--- src/rtl/instr_decode_16_if.sv ---
// instr_decode_16_if
// Bundles the fetch-side word handshake and the ALU-side decoded bundle of
// the 16-bit instruction decode stage.
//   fetch side : iw_valid, iw_data -> decoder ; iw_ready, PC_en <- decoder
//   ALU side   : dec_valid + dec_* bundle -> ALU ; dec_ready <- ALU
// Modports:
//   slave  - the decoder (consumes words, produces the bundle)
//   master - the surrounding fetch/ALU environment
interface instr_decode_16_if;
  logic        iw_valid;
  logic [15:0] iw_data;
  logic        iw_ready;
  logic        PC_en;
  logic        dec_valid;
  logic        dec_ready;
  logic [1:0]  dec_fmt;
  logic [3:0]  dec_opcode;
  logic [2:0]  dec_singop;
  logic [2:0]  dec_jcond;
  logic [15:0] dec_joff;
  logic [3:0]  dec_src_reg;
  logic [3:0]  dec_dst_reg;
  logic [1:0]  dec_as;
  logic        dec_ad;
  logic        dec_bw;
  logic [15:0] dec_src_ext;
  logic [15:0] dec_dst_ext;
  logic        dec_illegal;

  modport slave (
    input  iw_valid, iw_data, dec_ready,
    output iw_ready, PC_en, dec_valid, dec_fmt, dec_opcode, dec_singop,
           dec_jcond, dec_joff, dec_src_reg, dec_dst_reg, dec_as, dec_ad,
           dec_bw, dec_src_ext, dec_dst_ext, dec_illegal
  );

  modport master (
    output iw_valid, iw_data, dec_ready,
    input  iw_ready, PC_en, dec_valid, dec_fmt, dec_opcode, dec_singop,
           dec_jcond, dec_joff, dec_src_reg, dec_dst_reg, dec_as, dec_ad,
           dec_bw, dec_src_ext, dec_dst_ext, dec_illegal
  );
endinterface

--- src/rtl/instr_decode_16.sv ---
// instr_decode_16
// Decode stage in front of the 16-bit ALU. Takes instruction words from
// fetch, classifies the first word (Format I / Format II / jump / illegal),
// collects up to two extension words (source first, then destination) and
// presents one registered bundle to the ALU until it is accepted.
// Ports:
//   MCLK - clock, all state on rising edge
//   RST  - synchronous active-high reset
//   bus  - instr_decode_16_if.slave (word handshake, PC_en, decoded bundle)
// Optional feature macro: DEC_ILLEGAL_TRAP_EN
//   defined   : an illegal first word produces a bundle with fmt=11 and
//               dec_illegal=1
//   undefined : an illegal first word is consumed and silently dropped;
//               dec_illegal is tied to 0
module instr_decode_16 (
  input  logic                  MCLK,
  input  logic                  RST,
  instr_decode_16_if.slave      bus
);

  typedef enum logic [1:0] {
    ST_OP      = 2'd0,
    ST_SRC_EXT = 2'd1,
    ST_DST_EXT = 2'd2,
    ST_OUT     = 2'd3
  } state_t;

  state_t      state_reg;
  logic        iw_ready_reg;
  logic        dec_valid_reg;
  logic        pc_en_reg;
  logic        need_dst_reg;
  logic [1:0]  fmt_reg;
  logic [3:0]  opcode_reg;
  logic [2:0]  singop_reg;
  logic [2:0]  jcond_reg;
  logic [15:0] joff_reg;
  logic [3:0]  src_reg_reg;
  logic [3:0]  dst_reg_reg;
  logic [1:0]  as_reg;
  logic        ad_reg;
  logic        bw_reg;
  logic [15:0] src_ext_reg;
  logic [15:0] dst_ext_reg;

  // ---------------------------------------------------------------
  // First-word decode (only consumed in ST_OP)
  // ---------------------------------------------------------------
  logic        accept;
  logic        is_jump;
  logic        is_f1;
  logic        is_f2;
  logic        src_mode_ext;
  logic        need_src;
  logic        need_dst;
  logic [3:0]  mode_reg_field;
  logic [1:0]  d_fmt;
  logic [2:0]  d_singop;
  logic [2:0]  d_jcond;
  logic [15:0] d_joff;
  logic [3:0]  d_src;
  logic [3:0]  d_dst;
  logic [1:0]  d_as;
  logic        d_ad;
  logic        d_bw;

  assign accept = bus.iw_valid & iw_ready_reg;

  always_comb begin
    is_jump        = (bus.iw_data[15:13] == 3'b001);
    is_f1          = bus.iw_data[15] | bus.iw_data[14];
    is_f2          = (bus.iw_data[15:10] == 6'b000100) &&
                     (bus.iw_data[9:7] != 3'b111);
    // Format I addresses the source through iw[11:8]; Format II through iw[3:0].
    mode_reg_field = is_f1 ? bus.iw_data[11:8] : bus.iw_data[3:0];
    // Indexed/symbolic/absolute (As=01, not the R3 constant generator) or
    // immediate (As=11 on PC) carry a source extension word.
    src_mode_ext   = ((bus.iw_data[5:4] == 2'b01) && (mode_reg_field != 4'd3)) ||
                     ((bus.iw_data[5:4] == 2'b11) && (mode_reg_field == 4'd0));
    need_src       = (is_f1 && src_mode_ext) ||
                     (is_f2 && (bus.iw_data[9:7] != 3'b110) && src_mode_ext);
    need_dst       = is_f1 && bus.iw_data[7];

    d_fmt    = 2'b11;
    d_singop = 3'd0;
    d_jcond  = 3'd0;
    d_joff   = 16'd0;
    d_src    = 4'd0;
    d_dst    = 4'd0;
    d_as     = 2'd0;
    d_ad     = 1'b0;
    d_bw     = 1'b0;
    if (is_jump) begin
      d_fmt   = 2'b10;
      d_jcond = bus.iw_data[12:10];
      d_joff  = {{5{bus.iw_data[9]}}, bus.iw_data[9:0], 1'b0};
    end else if (is_f1) begin
      d_fmt = 2'b00;
      d_src = bus.iw_data[11:8];
      d_ad  = bus.iw_data[7];
      d_bw  = bus.iw_data[6];
      d_as  = bus.iw_data[5:4];
      d_dst = bus.iw_data[3:0];
    end else if (is_f2) begin
      d_fmt    = 2'b01;
      d_singop = bus.iw_data[9:7];
      d_bw     = bus.iw_data[6];
      d_as     = bus.iw_data[5:4];
      d_src    = bus.iw_data[3:0];
      d_dst    = bus.iw_data[3:0];
    end
  end

`ifdef DEC_ILLEGAL_TRAP_EN
  logic illegal_reg;
  assign bus.dec_illegal = illegal_reg;
`else
  assign bus.dec_illegal = 1'b0;
`endif

  // ---------------------------------------------------------------
  // FSM with registered handshake outputs and bundle
  // ---------------------------------------------------------------
  always_ff @(posedge MCLK) begin
    if (RST) begin
      state_reg     <= ST_OP;
      iw_ready_reg  <= 1'b1;
      dec_valid_reg <= 1'b0;
      pc_en_reg     <= 1'b0;
      need_dst_reg  <= 1'b0;
      fmt_reg       <= 2'd0;
      opcode_reg    <= 4'd0;
      singop_reg    <= 3'd0;
      jcond_reg     <= 3'd0;
      joff_reg      <= 16'd0;
      src_reg_reg   <= 4'd0;
      dst_reg_reg   <= 4'd0;
      as_reg        <= 2'd0;
      ad_reg        <= 1'b0;
      bw_reg        <= 1'b0;
      src_ext_reg   <= 16'd0;
      dst_ext_reg   <= 16'd0;
`ifdef DEC_ILLEGAL_TRAP_EN
      illegal_reg   <= 1'b0;
`endif
    end else begin
      pc_en_reg <= accept;
      case (state_reg)
        ST_OP: begin
          if (accept) begin
            if (is_jump || is_f1 || is_f2) begin
              fmt_reg      <= d_fmt;
              opcode_reg   <= bus.iw_data[15:12];
              singop_reg   <= d_singop;
              jcond_reg    <= d_jcond;
              joff_reg     <= d_joff;
              src_reg_reg  <= d_src;
              dst_reg_reg  <= d_dst;
              as_reg       <= d_as;
              ad_reg       <= d_ad;
              bw_reg       <= d_bw;
              src_ext_reg  <= 16'd0;
              dst_ext_reg  <= 16'd0;
              need_dst_reg <= need_dst;
`ifdef DEC_ILLEGAL_TRAP_EN
              illegal_reg  <= 1'b0;
`endif
              if (need_src) begin
                state_reg <= ST_SRC_EXT;
              end else if (need_dst) begin
                state_reg <= ST_DST_EXT;
              end else begin
                state_reg     <= ST_OUT;
                iw_ready_reg  <= 1'b0;
                dec_valid_reg <= 1'b1;
              end
            end else begin
`ifdef DEC_ILLEGAL_TRAP_EN
              fmt_reg       <= 2'b11;
              opcode_reg    <= 4'd0;
              singop_reg    <= 3'd0;
              jcond_reg     <= 3'd0;
              joff_reg      <= 16'd0;
              src_reg_reg   <= 4'd0;
              dst_reg_reg   <= 4'd0;
              as_reg        <= 2'd0;
              ad_reg        <= 1'b0;
              bw_reg        <= 1'b0;
              src_ext_reg   <= 16'd0;
              dst_ext_reg   <= 16'd0;
              need_dst_reg  <= 1'b0;
              illegal_reg   <= 1'b1;
              state_reg     <= ST_OUT;
              iw_ready_reg  <= 1'b0;
              dec_valid_reg <= 1'b1;
`else
              // Word is consumed (PC_en still pulses) and dropped.
              state_reg <= ST_OP;
`endif
            end
          end
        end
        ST_SRC_EXT: begin
          if (accept) begin
            src_ext_reg <= bus.iw_data;
            if (need_dst_reg) begin
              state_reg <= ST_DST_EXT;
            end else begin
              state_reg     <= ST_OUT;
              iw_ready_reg  <= 1'b0;
              dec_valid_reg <= 1'b1;
            end
          end
        end
        ST_DST_EXT: begin
          if (accept) begin
            dst_ext_reg   <= bus.iw_data;
            state_reg     <= ST_OUT;
            iw_ready_reg  <= 1'b0;
            dec_valid_reg <= 1'b1;
          end
        end
        ST_OUT: begin
          // No bypass to ST_OP: a new word is only taken the cycle after.
          if (bus.dec_ready) begin
            state_reg     <= ST_OP;
            iw_ready_reg  <= 1'b1;
            dec_valid_reg <= 1'b0;
          end
        end
        default: begin
          state_reg     <= ST_OP;
          iw_ready_reg  <= 1'b1;
          dec_valid_reg <= 1'b0;
        end
      endcase
    end
  end

  assign bus.iw_ready    = iw_ready_reg;
  assign bus.PC_en       = pc_en_reg;
  assign bus.dec_valid   = dec_valid_reg;
  assign bus.dec_fmt     = fmt_reg;
  assign bus.dec_opcode  = opcode_reg;
  assign bus.dec_singop  = singop_reg;
  assign bus.dec_jcond   = jcond_reg;
  assign bus.dec_joff    = joff_reg;
  assign bus.dec_src_reg = src_reg_reg;
  assign bus.dec_dst_reg = dst_reg_reg;
  assign bus.dec_as      = as_reg;
  assign bus.dec_ad      = ad_reg;
  assign bus.dec_bw      = bw_reg;
  assign bus.dec_src_ext = src_ext_reg;
  assign bus.dec_dst_ext = dst_ext_reg;

endmodule

--- src/flat_wrapper.sv ---
// flat-port wrapper written by rule: the top's interface ports become plain ports
module instr_decode_16_flat 
  (MCLK, RST, bus_iw_valid, bus_iw_data, bus_dec_ready, bus_iw_ready, bus_PC_en, bus_dec_valid, bus_dec_fmt, bus_dec_opcode, bus_dec_singop, bus_dec_jcond, bus_dec_joff, bus_dec_src_reg, bus_dec_dst_reg, bus_dec_as, bus_dec_ad, bus_dec_bw, bus_dec_src_ext, bus_dec_dst_ext, bus_dec_illegal);
  instr_decode_16_if bus_i ();
  input  logic MCLK;
  input  logic RST;
  input wire logic [$bits(bus_i.iw_valid)-1:0] bus_iw_valid;
  input wire logic [$bits(bus_i.iw_data)-1:0] bus_iw_data;
  input wire logic [$bits(bus_i.dec_ready)-1:0] bus_dec_ready;
  output wire logic [$bits(bus_i.iw_ready)-1:0] bus_iw_ready;
  output wire logic [$bits(bus_i.PC_en)-1:0] bus_PC_en;
  output wire logic [$bits(bus_i.dec_valid)-1:0] bus_dec_valid;
  output wire logic [$bits(bus_i.dec_fmt)-1:0] bus_dec_fmt;
  output wire logic [$bits(bus_i.dec_opcode)-1:0] bus_dec_opcode;
  output wire logic [$bits(bus_i.dec_singop)-1:0] bus_dec_singop;
  output wire logic [$bits(bus_i.dec_jcond)-1:0] bus_dec_jcond;
  output wire logic [$bits(bus_i.dec_joff)-1:0] bus_dec_joff;
  output wire logic [$bits(bus_i.dec_src_reg)-1:0] bus_dec_src_reg;
  output wire logic [$bits(bus_i.dec_dst_reg)-1:0] bus_dec_dst_reg;
  output wire logic [$bits(bus_i.dec_as)-1:0] bus_dec_as;
  output wire logic [$bits(bus_i.dec_ad)-1:0] bus_dec_ad;
  output wire logic [$bits(bus_i.dec_bw)-1:0] bus_dec_bw;
  output wire logic [$bits(bus_i.dec_src_ext)-1:0] bus_dec_src_ext;
  output wire logic [$bits(bus_i.dec_dst_ext)-1:0] bus_dec_dst_ext;
  output wire logic [$bits(bus_i.dec_illegal)-1:0] bus_dec_illegal;
  assign bus_i.iw_valid = bus_iw_valid;
  assign bus_i.iw_data = bus_iw_data;
  assign bus_i.dec_ready = bus_dec_ready;
  assign bus_iw_ready = bus_i.iw_ready;
  assign bus_PC_en = bus_i.PC_en;
  assign bus_dec_valid = bus_i.dec_valid;
  assign bus_dec_fmt = bus_i.dec_fmt;
  assign bus_dec_opcode = bus_i.dec_opcode;
  assign bus_dec_singop = bus_i.dec_singop;
  assign bus_dec_jcond = bus_i.dec_jcond;
  assign bus_dec_joff = bus_i.dec_joff;
  assign bus_dec_src_reg = bus_i.dec_src_reg;
  assign bus_dec_dst_reg = bus_i.dec_dst_reg;
  assign bus_dec_as = bus_i.dec_as;
  assign bus_dec_ad = bus_i.dec_ad;
  assign bus_dec_bw = bus_i.dec_bw;
  assign bus_dec_src_ext = bus_i.dec_src_ext;
  assign bus_dec_dst_ext = bus_i.dec_dst_ext;
  assign bus_dec_illegal = bus_i.dec_illegal;
  instr_decode_16 u_core (.MCLK(MCLK), .RST(RST), .bus(bus_i));
endmodule
--- config.mk ---
export PLATFORM = asap7
export DESIGN_NAME = instr_decode_16_flat
export DESIGN_NICKNAME = d
export VERILOG_FILES = /design/src/rtl/instr_decode_16_if.sv /design/src/rtl/instr_decode_16.sv /design/src/flat_wrapper.sv
export SDC_FILE = /design/constraint.sdc
export NUM_CORES = 1
export LEC_CHECK = 0
export BUFFER_PORTS_ARGS = -buffer_cell BUFx3_ASAP7_75t_R
export CORE_MARGIN = 1
export CORE_UTILIZATION = 50
export CORNER = BC
export CTS_CLUSTER_DIAMETER = 10
export CTS_CLUSTER_SIZE = 28
export DETAILED_ROUTE_END_ITERATION = 6
export PLACE_DENSITY = 0.77
export SLEW_MARGIN = 0
export SYNTH_ARGS = -nofsm -noshare
export SYNTH_HDL_FRONTEND = slang
export SYNTH_SLANG_ARGS = --single-unit
--- constraint.sdc ---
# times in ps, capacitances in fF
create_clock -name MCLK -period 160 [get_ports MCLK]
set_clock_uncertainty 10 [all_clocks]
set_input_delay 8 -clock MCLK [delete_from_list [all_inputs] [get_ports MCLK]]
set_output_delay 8 -clock MCLK [all_outputs]
set_load 2 [all_outputs]
==> Word level (Yosys, flattened, before mapping) <==
Index checks and enable logic that the tools add are counted.
{ "word_totals": {"ff_bits": 78} }
{ "op_classes": {"eq_ne": 18, "muxes": 54, "bitwise": 2, "reduce_logical": 20} }
{ "ops": {"columns": ["operator", "count"], "rows": [
  ["two-way mux 16 bit", 4],
  ["one-hot mux 16 bit (2 select lines)", 2],
  ["two-way mux 2 bit", 12],
  ["two-way mux 4 bit", 6],
  ["two-way mux 1 bit", 23],
  ["two-way mux 3 bit", 4],
  ["AND reduction 4 bit", 3],
  ["!= test 2 x 1 -> 1 bit (second input constant)", 4],
  ["!= test 2 bit (second input constant)", 4],
  ["one-hot mux 1 bit (4 select lines)", 2],
  ["one-hot mux 2 bit (4 select lines)", 1],
  ["AND reduction 8 bit", 1],
  ["logical AND 1 bit", 7],
  ["equality test 2 bit (second input constant)", 3],
  ["equality test 6 x 3 -> 1 bit (second input constant)", 1],
  ["!= test 3 bit (second input constant)", 2],
  ["equality test 2 x 1 -> 1 bit (second input constant)", 2],
  ["zero test 4 bit", 1],
  ["logical OR 1 bit", 4],
  ["!= test 4 x 2 -> 1 bit (second input constant)", 1],
  ["nonzero test 2 bit", 2],
  ["equality test 3 x 1 -> 1 bit (second input constant)", 1],
  ["AND reduction 3 bit", 1],
  ["zero test 2 bit", 1],
  ["2 further kinds", 2]
]} }

==> Depth between registers and ports, before layout <==
Gate-level depths: netlist (run 1).
{ "depth": {"depth_word": 11, "depth_mapped": 8, "mapped_depth_nobuf": 5} }

==> Worst setup path after synthesis (run 1) <==
No wires, ideal clock.
{ "synth_timing": {"path_type": "reg-to-reg", "start": "register u_core.iw_ready_reg (netlist: u_core.bus.iw_ready)", "end": "register u_core.jcond_reg[0] (netlist: u_core.bus.dec_jcond[0])", "t_arrival_ps": 161.9, "t_required_ps": 134.9, "slack_ps": -26.9, "path_stages_with_launch": 8, "period_less_slack_ps": 186.9, "cell_sequence": "DFFHQNx1 > INVx1 > AND2x2 > AND3x1 > BUFx6f > BUFx6f > AND3x1 > OA21x2"} }
{ "synth_between": {"elab_chain_len": 2} }
{ "synth_lines": {"columns": ["element", "line", "source"], "rows": [
  ["from (decl)", "instr_decode_16.sv:29", "logic iw_ready_reg;"],
  ["from (signal assigned)", "instr_decode_16.sv:127", "iw_ready_reg <= 1'b1;"],
  ["from (signal assigned)", "instr_decode_16.sv:174", "iw_ready_reg <= 1'b0;"],
  ["from (signal assigned)", "instr_decode_16.sv:210", "iw_ready_reg <= 1'b0;"],
  ["bitwise AND 1 bit", "instr_decode_16.sv:67", "assign accept = bus.iw_valid & iw_ready_reg;"],
  ["AND reduction 3 bit (no source line)", null, null],
  ["to (signal assigned)", "instr_decode_16.sv:155", "jcond_reg <= d_jcond;"],
  ["to (decl)", "instr_decode_16.sv:36", "logic [2:0] jcond_reg;"]
]} }
No other way between the ends.
A chain may end at the register's enable or synchronous reset.

==> Final worst setup path (run 1) <==
{ "layout_timing": {"start": "register u_core.iw_ready_reg (netlist: u_core.bus.iw_ready)", "end": "register u_core.joff_reg[4] (netlist: u_core.bus.dec_joff[4])"} }
{ "layout_between": {"elab_chain_len": 2} }
{ "layout_lines": {"columns": ["element", "line", "source"], "rows": [
  ["bitwise AND 1 bit", "instr_decode_16.sv:67", null],
  ["AND reduction 3 bit (no source line)", null, null],
  ["to (signal assigned)", "instr_decode_16.sv:156", "joff_reg <= d_joff;"],
  ["to (decl)", "instr_decode_16.sv:37", "logic [15:0] joff_reg;"]
]} }
No other way between the ends.

==> impl_metrics.json, run 1 <==
{
  "initial_core_util_pct": 51.61,
  "syn_inst": 436,
  "rsz0062_at_grt": "yes",
  "drt_wl_total_um": 1218,
  "synth-main-ff-cell": "DFFHQNx1",
  "rr_worst_depth": 6,
  "cts_max_path_buffers": 2,
  "syn_area_per_cell_um2": 0.1207,
  "violations": "negative setup slack",
  "dp.cells": 604,
  "finalCritPeriodShare_pct": 107.9,
  "power_mw": 2.200,
  "synthXorXnorAreaFrac_pct": 0,
  "finalNetCount": 609,
  "max_slew_margin_pct": 77.98,
  "multi_input_area_um2": 24.76,
  "worst_slack_ps": -12.62,
  "hold_path.class": "in2reg",
  "dr.pass1.iters": 4,
  "hpwl_um": 865.7,
  "status": "complete, but fails checks",
  "leakage_nw": 47.50,
  "drc": 0,
  "cp.required_ps": 188,
  "ys_seq_area_share_pct": 39.35,
  "htree_levels": 3,
  "yosysUniqueCellTypes": 30,
  "root_buffer": "BUFx2",
  "sequential_cell_area_um2": 20.70,
  "cp-start-kind": "flip-flop",
  "overflow": 0,
  "cts_tree": "built",
  "final_cell_count_no_fill": 668,
  "grt_max_degree": 35,
  "setup_viol": 67,
  "synthAdderAreaFrac_pct": 0,
  "slew_viol_final": 0,
  "maxCapViolCount": 0,
  "crit_type": "reg2reg",
  "wl_per_cell_um": 1.823,
  "grt_pass1_wl_um": 1934,
  "yosysWarnings": 1,
  "synth_compound_area_share_pct": 20.86,
  "antenna_cells": 0,
  "globalplace.congestion": 0.5680,
  "ys_async_sr_fraction_pct": 0,
  "setup-tns-final_ps": -569.2,
  "layout-area-overhead-vs-synth_pct": 31.87,
  "num_vias": 4267,
  "hold_viol_final": 0,
  "fp-row-count": 37,
  "ys_ff_latch": 71,
  "worst-slew-pin-transition_ps": 70.45,
  "period_minus_slack_ps": 172.6,
  "crit_path_end_kind": "flip-flop",
  "first_iter_violations": 134,
  "crit_chain": "INVx2 -> AND2x4 -> NAND3x1 -> BUFx6f -> AND2x2 -> OA21x2",
  "yosys.area_share.simple_pct": 25.60,
  "crit_path_top_delay_cell": "DFFHQNx1",
  "powerDensity_nw_per_um2": 31710,
  "max_freq_ghz": 5.793,
  "postRouteAntennaNets": 0,
  "core-area_um2": 102.0,
  "portBuffers": 93,
  "cts.clk_slew.worst_paths_ps": 26,
  "crit_fanout": 17,
  "die_h_um": 12.26,
  "grtUsageTotal_pct": 9.982,
  "worstPathArrival_ps": 201,
  "clk_latency_ps": 47,
  "drive_gt1_share_pct": 52.53,
  "pin_count": 96,
  "clock_sinks": 71,
  "grt_pass1_vias": 4104,
  "hold_slack_ps": 2.185,
  "synth_comb_area_leader": "simple AND/OR/NAND/NOR gates",
  "die_w_um": 12.26,
  "whs_path_depth": 5,
  "cp_slowest_stage_delay_ps": 45,
  "ir_drop_uv": 10030,
  "cts_buffers": 9,
  "die-area_um2": 150.3,
  "synth_area_um2": 52.62,
  "n_fill_cell": 574,
  "via_per_inst": 6.388
}
## placed cells by master (no fill, tap or decap), types with 10 or more instances in the layout
cell,count
DFFHQNx1,71
NOR2x1,24
AND3x1,20
BUFx6f,11
OA211x2,14
OA21x2,56
NOR2x2,10
NAND2x1,10
OR4x1,33
AND2x2,27
INVx1,87
BUFx3,130
BUFx2,48
## stage by stage
| stage | setup WS, ps | util [%] | instance area, µm² |
|---|---|---|---|
| 2_1_floorplan | -17.30 | - | 53.14 |
| 3_3_place_gp | -10.90 | 62.39 | 63.61 |
| 3_5_place_dp | -13.83 | 62.39 | 63.61 |
| 4_1_cts | -10.07 | 67.47 | 68.79 |
| 5_1_grt | -15.50 | 68.05 | 69.39 |
| 6_report | -12.62 | 68.05 | 69.39 |
## per-layer routing
metal,vias up,track usage (%),routed length [µm]
M1,1723,-,-
M2,2236,23.01,475
M3,256,19.11,569
M4,52,3.475,128
M5,0,3.289,44
M6,0,0,0
M7,-,0,0
## critical path: cells and delay by family, from the launching register on
family,cells,cell delay [ps]
and+or+nand+nor,3,57
DFF,1,45
buffers and inverters,2,32
AOI/OAI and AO/OA,1,15
## path summary, 6_finish.rpt
path / start / endpoint / slack, ps
min reg2reg: u_core.bus.dec_fmt[1] / u_core.bus.dec_fmt[1] / 31
max reg2reg: u_core.bus.iw_ready / u_core.bus.dec_joff[4] / -13
min: bus_iw_data[12] / u_core.bus.dec_jcond[2] / 2
max: u_core.bus.iw_ready / u_core.bus.dec_joff[4] / -13
## repair_timing
item,in CTS,in global routing
setup buffers,0,4
pin swaps,16,5
hold buffers,35,3
setup endpoints to repair,66,68
endpoints found under the hold margin,68,3
resized for setup,9,1
cloned,6,0
## report_power, final
group	switching, mW	internal, mW
clock	0.236	0.280
sequential	0.0336	0.790
combinational	0.434	0.425
total	0.704	1.50
## synth_stat cells (2+ instances only)
| cell type | count | area, µm² |
|---|---|---|
| AO221x1 | 2 | 0.2916 |
| OA211x2 | 13 | 1.516 |
| AOI21x1 | 2 | 0.2333 |
| AO21x1 | 4 | 0.3499 |
| OR4x1 | 33 | 3.368 |
| NAND2x1 | 10 | 0.8748 |
| NOR2x2 | 10 | 1.458 |
| DFFHQNx1 | 71 | 20.70 |
| AND3x1 | 21 | 1.837 |
| OA21x2 | 56 | 5.715 |
| AO32x1 | 3 | 0.3499 |
| AND4x1 | 3 | 0.3062 |
| BUFx6f | 8 | 1.166 |
| AO22x1 | 9 | 1.181 |
| NAND3x1 | 3 | 0.4811 |
| OR3x1 | 3 | 0.2624 |
| AND2x2 | 28 | 2.449 |
| BUFx2 | 30 | 2.187 |
| INVx1 | 89 | 3.893 |
| NOR2x1 | 24 | 2.100 |
| OR2x2 | 2 | 0.1750 |
| OAI21x1 | 3 | 0.3499 |
| BUFx3 | 2 | 0.1750 |
## cell families after synthesis
group / Yosys count
AOI/OAI and AO/OA: 97
buffers and inverters: 129
DFF: 71
other: 1
and+or+nand+nor: 138
## area by class of cell
| class | count | share of cell area [%] |
|---|---|---|
| Clock buffer | 16 | 2.732 |
| Inverter | 89 | 5.652 |
| Multi-Input combinational cell | 236 | 35.68 |
| Sequential cell | 71 | 29.84 |
| Tap cell | 74 | 3.110 |
| Tie cell | 2 | 0.1261 |
| Timing Repair Buffer | 180 | 22.86 |
No activity file was read; power rests on OpenSTA's default activity.
==> inputs of run 2 (changes only) <==
--- a/config.mk
+++ b/config.mk
@@ -7,12 +7,12 @@
 export LEC_CHECK = 0
 export BUFFER_PORTS_ARGS = -buffer_cell BUFx3_ASAP7_75t_R
 export CORE_MARGIN = 1
-export CORE_UTILIZATION = 50
+export CORE_UTILIZATION = 30
 export CORNER = BC
 export CTS_CLUSTER_DIAMETER = 10
 export CTS_CLUSTER_SIZE = 28
 export DETAILED_ROUTE_END_ITERATION = 6
-export PLACE_DENSITY = 0.77
+export PLACE_DENSITY = 0.51
 export SLEW_MARGIN = 0
 export SYNTH_ARGS = -nofsm -noshare
 export SYNTH_HDL_FRONTEND = slang
==> impl_metrics.json, run 2 (synthesis results as in run 1) <==
{
  "status": "complete, but fails checks",
  "violations": "negative setup slack",
  "clk_latency_ps": 47,
  "antenna_cells": 0,
  "pin_count": 96,
  "grt_pass1_wl_um": 2087,
  "drt_wl_total_um": 1378,
  "powerDensity_nw_per_um2": 30890,
  "grt_pass1_vias": 4019,
  "worst-path-stages": 6,
  "globalplace.congestion": 0.5690,
  "cp_top_family": "compound AO/OA/AOI/OAI gates",
  "via_per_inst": 6.240,
  "m3_length_um": 598,
  "sequential_cell_area_um2": 20.70,
  "grtUsageTotal_pct": 7.255,
  "ir_drop_uv": 6473,
  "cts_tree": "built",
  "slew_viol_final": 0,
  "finalNetCount": 604,
  "hpwl_um": 962.4,
  "crit_buf_inv": 2,
  "cp.required_ps": 195,
  "first_iter_violations": 60,
  "crit_fanout": 15,
  "postRouteAntennaNets": 0,
  "portBuffers": 93,
  "initial_core_util_pct": 30.81,
  "final_common_cell": "BUFx3",
  "period_minus_slack_ps": 170.5,
  "overflow": 0,
  "hold_viol_final": 0,
  "crit_path_top_delay_cell": "DFFHQNx1",
  "cts_max_path_buffers": 2,
  "clock_sinks": 71,
  "max_slew_margin_pct": 79.70,
  "cp-start-kind": "flip-flop",
  "htree_levels": 3,
  "rr_worst_depth": 6,
  "max_freq_ghz": 5.864,
  "multi_input_area_um2": 25.03,
  "die_h_um": 15.24,
  "whs_path_depth": 4,
  "die_w_um": 15.24,
  "cts.clk_slew.worst_paths_ps": 16,
  "drive_gt1_share_pct": 52.30,
  "wl_per_cell_um": 2.018,
  "setup_viol": 66,
  "hold_path.class": "in2reg",
  "drc": 0,
  "wl_m2_um": 605,
  "worst-slew-pin-transition_ps": 64.96,
  "power_mw": 2.147,
  "leakage_nw": 47.27,
  "n_fill_cell": 918,
  "top_layer": "M5",
  "crit_path_end_kind": "flip-flop",
  "num_vias": 4262,
  "cp_slowest_stage_delay_ps": 41,
  "fp-row-count": 48,
  "grt_max_degree": 23,
  "rsz0062_at_grt": "yes",
  "worst_slack_ps": -10.55,
  "core-area_um2": 170.8,
  "layout-area-overhead-vs-synth_pct": 32.11,
  "finalCritPeriodShare_pct": 106.6,
  "root_buffer": "BUFx4",
  "postLayoutCoreUtil_pct": 40.71,
  "m4WireLength_um": 130,
  "crit_chain": "INVx2 -> AND2x4 -> NAND3x1 -> BUFx6f -> AO221x1 -> OA211x2",
  "cts_buffers": 9,
  "dr.pass1.iters": 4,
  "worstPathArrival_ps": 205,
  "die-area_um2": 232.3,
  "crit_type": "reg2reg",
  "maxCapViolCount": 0,
  "mostFrequentLayoutCells": "BUFx3 (131), INVx1 (87), DFFHQNx1 (71)"
}
-- run 2: area by class of cell --
class                      count  share of cell area [%]
sequential                    71                   29.78
timing repair buffer         174                   22.21
inverter                      89                   5.642
multi-input combinational    237                   36.01
tap                           96                   4.027
clock buffer                  14                   2.202
tie                            2                  0.1258
-- run 2: timing repair --
item                                    CTS  global route
pin swaps                                22            19
gates resized for setup                  14             7
gates cloned                              7             1
hold buffers                             31             0
endpoints found under the hold margin    66             0
setup buffers                             2             1
endpoints found under the setup margin   66            68
-- run 2: path summary, 6_finish.rpt --
| check | start | slack [ps] | endpoint |
|---|---|---|---|
| setup / recovery | u_core.bus.iw_ready | -11 | u_core.bus.dec_src_reg[3] |
| hold / removal | bus_iw_data[1] | 2 | u_core.bus.dec_src_reg[1] |
| setup reg to reg | u_core.bus.iw_ready | -11 | u_core.bus.dec_src_reg[3] |
| hold reg to reg | u_core.bus.dec_fmt[1] | 32 | u_core.bus.dec_fmt[1] |
-- run 2: worst reg2reg max path, delay by kind of cell (launching register included) --
| kind | cells | stage delay [ps] |
|---|---|---|
| buffers and inverters | 2 | 34 |
| AO/OA/AOI/OAI | 2 | 50 |
| flip-flops | 1 | 41 |
| AND/OR/NAND/NOR | 2 | 34 |
-- run 2: through the flow --
stage	worst slack [ps]	setup TNS (ps)	cell area, µm²	hold slack [ps]	cells
after floorplan	-17.30	-501.8	53.14	-1.992	437
after global placement	-15.14	-757.0	63.99	12.58	627
after detailed placement	-15.61	-768.9	63.99	12.71	627
after CTS	-9.479	-282.6	69.12	0.6176	681
after global routing	-15.61	-697.8	69.52	0.3637	683
final	-10.55	-358.4	69.52	2.434	683
-- run 2: power breakdown --
| group | internal [mW] | total [mW] | leakage [nW] | switching [mW] |
|---|---|---|---|---|
| Sequential | 0.794 | 0.827 | 11.6 | 0.0327 |
| Combinational | 0.426 | 0.876 | 34.5 | 0.449 |
| Clock | 0.222 | 0.445 | 1.17 | 0.223 |
-- run 2: layer usage --
metal / vias to the layer above / track usage, %
M1: 1713 / -
M2: 2268 / 17.46
M3: 230 / 12.80
M4: 51 / 3.298
M5: 0 / 2.091
M6: 0 / 0
M7: - / 0
